--- src/rtl/key_debounce_pkg.sv ---
// Shared definitions for the key debouncer: state encodings and default stability length.
package key_debounce_pkg;

    localparam int DEFAULT_STABLE_CYCLES = 4;

    localparam logic [1:0] ENC_LOW      = 2'b00;
    localparam logic [1:0] ENC_CHK_HIGH = 2'b01;
    localparam logic [1:0] ENC_HIGH     = 2'b10;
    localparam logic [1:0] ENC_CHK_LOW  = 2'b11;

    typedef enum logic [1:0] {
        LOW      = ENC_LOW,
        CHK_HIGH = ENC_CHK_HIGH,
        HIGH     = ENC_HIGH,
        CHK_LOW  = ENC_CHK_LOW
    } state_t;

endpackage

--- src/rtl/sync_2ff.sv ---
// Multi-flop synchroniser for a single asynchronous bit (two stages by default).
// Shared by every asynchronous input; synchronous active-low reset clears all stages.
module sync_2ff #(
    parameter int STAGES = 2
) (
    input  logic Clock,
    input  logic Reset,
    input  logic d,
    output logic q
);

    logic [STAGES-1:0] stage_reg;

    genvar gi;
    generate
        for (gi = 0; gi < STAGES; gi++) begin : g_stage
            if (gi == 0) begin : g_first
                always_ff @(posedge Clock) begin
                    if (!Reset) begin
                        stage_reg[gi] <= 1'b0;
                    end else begin
                        stage_reg[gi] <= d;
                    end
                end
            end else begin : g_next
                always_ff @(posedge Clock) begin
                    if (!Reset) begin
                        stage_reg[gi] <= 1'b0;
                    end else begin
                        stage_reg[gi] <= stage_reg[gi-1];
                    end
                end
            end
        end
    endgenerate

    assign q = stage_reg[STAGES-1];

endmodule

--- src/rtl/key_debounce.sv ---
// Debounces a raw key level into a clean A plus one-cycle rise/fall strobes.
// Optional abort counter (glitch_cnt) is built when DEBOUNCE_GLITCH_CNT_EN is defined.
module key_debounce
    import key_debounce_pkg::*;
#(
    parameter  int STABLE_CYCLES = DEFAULT_STABLE_CYCLES,
    localparam int CNT_W         = $clog2(STABLE_CYCLES + 1)
) (
    input  logic       Clock,
    input  logic       Reset,
    input  logic       key_in,
    output logic       A,
    output logic       A_rise,
    output logic       A_fall
`ifdef DEBOUNCE_GLITCH_CNT_EN
    ,
    output logic [7:0] glitch_cnt
`endif
);

    localparam logic [CNT_W-1:0] CNT_ONE = CNT_W'(1);
    localparam logic [CNT_W-1:0] CNT_MAX = CNT_W'(STABLE_CYCLES);

    logic             s;
    state_t           state_reg, state_next;
    logic [CNT_W-1:0] cnt_reg, cnt_next;
    logic             a_reg, a_next;
    logic             rise_reg, rise_next;
    logic             fall_reg, fall_next;

    sync_2ff #(
        .STAGES(2)
    ) u_sync (
        .Clock(Clock),
        .Reset(Reset),
        .d    (key_in),
        .q    (s)
    );

    always_ff @(posedge Clock) begin
        if (!Reset) begin
            state_reg <= LOW;
            cnt_reg   <= '0;
            a_reg     <= 1'b0;
            rise_reg  <= 1'b0;
            fall_reg  <= 1'b0;
        end else begin
            state_reg <= state_next;
            cnt_reg   <= cnt_next;
            a_reg     <= a_next;
            rise_reg  <= rise_next;
            fall_reg  <= fall_next;
        end
    end

    // The counter starts at 1 on entry to a check state: the entering sample counts as the first.
    always_comb begin
        state_next = state_reg;
        cnt_next   = cnt_reg;
        a_next     = a_reg;
        rise_next  = 1'b0;
        fall_next  = 1'b0;
        case (state_reg)
            LOW: begin
                a_next = 1'b0;
                if (s) begin
                    state_next = CHK_HIGH;
                    cnt_next   = CNT_ONE;
                end else begin
                    cnt_next   = '0;
                end
            end
            CHK_HIGH: begin
                if (!s) begin
                    state_next = LOW;
                    cnt_next   = '0;
                end else if (cnt_reg == CNT_MAX) begin
                    state_next = HIGH;
                    a_next     = 1'b1;
                    rise_next  = 1'b1;
                    cnt_next   = '0;
                end else begin
                    cnt_next   = cnt_reg + CNT_ONE;
                end
            end
            HIGH: begin
                a_next = 1'b1;
                if (!s) begin
                    state_next = CHK_LOW;
                    cnt_next   = CNT_ONE;
                end else begin
                    cnt_next   = '0;
                end
            end
            CHK_LOW: begin
                if (s) begin
                    state_next = HIGH;
                    cnt_next   = '0;
                end else if (cnt_reg == CNT_MAX) begin
                    state_next = LOW;
                    a_next     = 1'b0;
                    fall_next  = 1'b1;
                    cnt_next   = '0;
                end else begin
                    cnt_next   = cnt_reg + CNT_ONE;
                end
            end
            default: begin
                state_next = LOW;
                a_next     = 1'b0;
                cnt_next   = '0;
            end
        endcase
    end

    assign A      = a_reg;
    assign A_rise = rise_reg;
    assign A_fall = fall_reg;

`ifdef DEBOUNCE_GLITCH_CNT_EN
    logic       glitch_event;
    logic [7:0] glitch_cnt_reg;

    assign glitch_event = ((state_reg == CHK_HIGH) && !s) ||
                          ((state_reg == CHK_LOW)  &&  s);

    // Saturates so a noisy line cannot wrap the count back to a small value.
    always_ff @(posedge Clock) begin
        if (!Reset) begin
            glitch_cnt_reg <= 8'd0;
        end else if (glitch_event && (glitch_cnt_reg != 8'hFF)) begin
            glitch_cnt_reg <= glitch_cnt_reg + 8'd1;
        end
    end

    assign glitch_cnt = glitch_cnt_reg;
`endif

endmodule

--- config.mk ---
export PLATFORM = ihp-sg13g2
export DESIGN_NAME = key_debounce
export DESIGN_NICKNAME = d
export VERILOG_FILES = /design/src/rtl/key_debounce_pkg.sv /design/src/rtl/sync_2ff.sv /design/src/rtl/key_debounce.sv
export SDC_FILE = /design/constraint.sdc
export NUM_CORES = 1
export LEC_CHECK = 0
export BUFFER_PORTS_ARGS = -buffer_cell sg13g2_buf_2
export CORE_AREA = 18 18 81 84
export CTS_CLUSTER_SIZE = 5
export DETAILED_ROUTE_END_ITERATION = 10
export DIE_AREA = 0 0 99 102
export SLEW_MARGIN = 25
export SYNTH_ARGS = -nofsm -noshare
export SYNTH_HDL_FRONTEND = slang
export SYNTH_HIERARCHICAL = 1
export SYNTH_SLANG_ARGS = --single-unit
--- constraint.sdc ---
create_clock -name Clock -period 0.8 [get_ports Clock]
set_clock_uncertainty 0.05 [all_clocks]
set_input_delay 0.04 -clock Clock [delete_from_list [all_inputs] [get_ports Clock]]
set_output_delay 0.04 -clock Clock [all_outputs]
set_load 0.01 [all_outputs]
==> summary.txt <==
Outcome
  – Outcome: complete, no violations

Finish
  – Share of layout cells above drive strength 1: 21.54%
  – Antenna diodes: 0
  – P&R area growth vs syn: 24.22%
  – Max reg flops: 3
  – Fin area: 1005 sq um
  – Final nets: 70

STA
  – Total negative setup slack: 0 ps
  – Max frequency: 1324 MHz
  – Max-slew violation count: 0
  – Tmin final: 755.2 ps
  – Final setup fails: 0
  – Worst-Margin Slew: 122.3 ps
  – RSZ-0062 raised after global routing: false
  – Max-fanout violation count: 0
  – Ratio of final minimum period to clock period: 94.39%
  – Relative slew slack: 95.12%
  – Final Hold Viols: 0
  – Final setup margin: 44.84 ps

Clock network
  – Deepest clock path buffer count: 2
  – H-tree level count: 1
  – Root Driver: buf_2
  – Clock Latency Late Sink: 160 ps
  – # clock sinks: 10
  – Clock slew at reported path FFs: 50 ps
  – Inserted Clock Buffers: 3
  – CTS tree: done

Die
  – Chip width: 99 um
  – Die Ht: 102 um
  – Rows: 17
  – Die Area: 10100 sq um
  – N_taps: 0
  – IO Count: 6
  – Starting Density: 20.18%
  – Core Area: 4010 sq um

Min path
  – Hold_sp: Reset
  – Worst Hold Class: in2reg

Placed design
  – # port buffers: 5
  – Routability cong.: 0.4700
  – Setup WS pre-CTS: 45.45 ps
  – Dpl cell area: 927.2 sq um
  – Dpl hpwl: 781.7 um

Global route
  – Initial antenna violation count: 0
  – Grt total ovfl: 0
  – First-pass GRT wire length: 1656 um
  – Largest net degree at the start of global routing: 9
  – GR Util All Layers: 1.606%
  – Vias in the first global route: 295

Routing
  – Iter 0 DRT Violations: 25
  – Final WL: 1046 um
  – Vias per cell: 5.000
  – DRT antenna net count: 0
  – Wire length per cell: 16.09 um
  – Vias: 325
  – First-pass DRT Iterations: 4
  – DRC errors left: 0

Worst setup path
  – Crit path cell chain: nor2_2, nand4_1, buf_1, nor3_2
  – Bufs and invs on worst path: 1
  – Startpoint types: flop
  – Kind of end point of the critical path: flop
  – Slowest stage delay, CP: 210 ps
  – Worst flop-to-flop path startpoint: cnt_reg[1]
  – R2R setup slack: 40 ps
  – Crit path max fanout: 4
  – WS Path Type: reg2reg
  – CP arrival: 740 ps
  – Critical path origin: cnt_reg[1]
  – Crit-path slowest cell: dfrbpq_2
  – Worst path required time: 790 ps
  – Cell family with most CP delay: simple AND/OR/NAND/NOR gates

Power and ir drop
  – Max VDD drop: 0.003442 V
  – Lkg Pwr: 188.5 nW
  – Cell Pwr Density: 876.3 nW/um^2

Run
  – Max-cap viol count: 0

Synth
  – Syn Std Cell Area: 809.2 sq um
  – Synth cell types: 19
  – Avg Inst Size Synth: 18.82 sq um
  – FF+latch count, synth: 10
  – Seq/Total Area, Yosys: 60.54%
  – Yosys warning total: 4
  – Cells after Synth: 43
## layout make-up
| cell class | count | area [sq um] |
|---|---|---|
| clock buffer | 3 | 27.22 |
| fill | 286 | 3005 |
| inverter | 2 | 10.89 |
| multi-input combinational | 29 | 301.2 |
| sequential | 10 | 495.3 |
| tie | 10 | 72.58 |
| timing repair buffer | 11 | 97.98 |
## synth_stat cells (all sizes together)
library cell	n	area, sq um
dfrbpq	10	489.9
and2	5	45.36
nor2	4	32.66
nand3	3	27.22
inv	2	10.89
mux2	2	36.29
nand2	2	14.52
nand2b	2	18.14
nor3	2	18.14
o21ai	2	18.14
tiehi	2	14.52
a21oi	1	9.072
a221oi	1	14.52
nand4	1	10.89
nor2b	1	9.072
or2	1	10.89
xnor2	1	14.52
xor2	1	14.52
## metrics by stage
stage                     utilization (%)  std cells  total power (W)  hold WS, ps
after global routing                25.07         65        0.0009116        20.08
after detailed placement            23.12         58        0.0007151        144.8
after CTS                           24.21         62        0.0008864        25.77
after global placement              23.12         58        0.0007146        140.6
after floorplan                         -         51        0.0007067        76.54
final                               25.07         65        0.0008809        30.03
## timing repair
action | in CTS | in global routing
endpoints found under the hold margin | 1 | 0
gates resized for setup | 0 | 4
setup buffers | 0 | 3
setup endpoints to repair | 0 | 5
hold buffers | 1 | 0
## power breakdown
part | switching, W | internal (W)
registers | 0.00000353 | 0.000681
clock network | 0.0000960 | 0.0000745
logic | 0.0000138 | 0.0000117
## metal layers
| metal | vias up | part of all wire, % | GRT usage [%] | wire length, um |
|---|---|---|---|---|
| Metal4 | 0 | 0.96 | 0 | 10 |
| Metal5 | - | 0 | 0 | 0 |
| Metal1 | 186 | - | - | - |
| Metal3 | 4 | 48 | 3.010 | 505 |
| Metal2 | 135 | 51 | 3.432 | 530 |
## path summary, 6_finish.rpt
check | end | cells past startpoint
setup / recovery | A_rise | 4
hold / removal | u_sync/q | 2
setup reg to reg | A_rise | 4
hold reg to reg | u_sync/q | 1
## cell usage in the layout (no fill, tap or decap), drive strengths merged
cell type,count
a21oi,1
a221oi,1
and2,5
buf,13
dfrbpq,10
dlygate4sd3,1
inv,2
mux2,2
nand2,2
nand2b,2
nand3,3
nand4,1
nor2,4
nor2b,1
nor3,2
o21ai,2
or2,1
tiehi,10
xnor2,1
xor2,1
## kinds of logic (layout without fill, tap and decap cells)
group	after synthesis	after routing	synth area share, %
muxes	2	2	4.484
and+or+nand+nor	21	21	23.09
other	2	10	1.794
DFF	10	10	60.54
xor gates and xnor gates	2	2	3.587
AOI/OAI and AO/OA	4	4	5.157
buffers and inverters	2	16	1.345
Note: power is estimated with default switching activity, not from simulation.
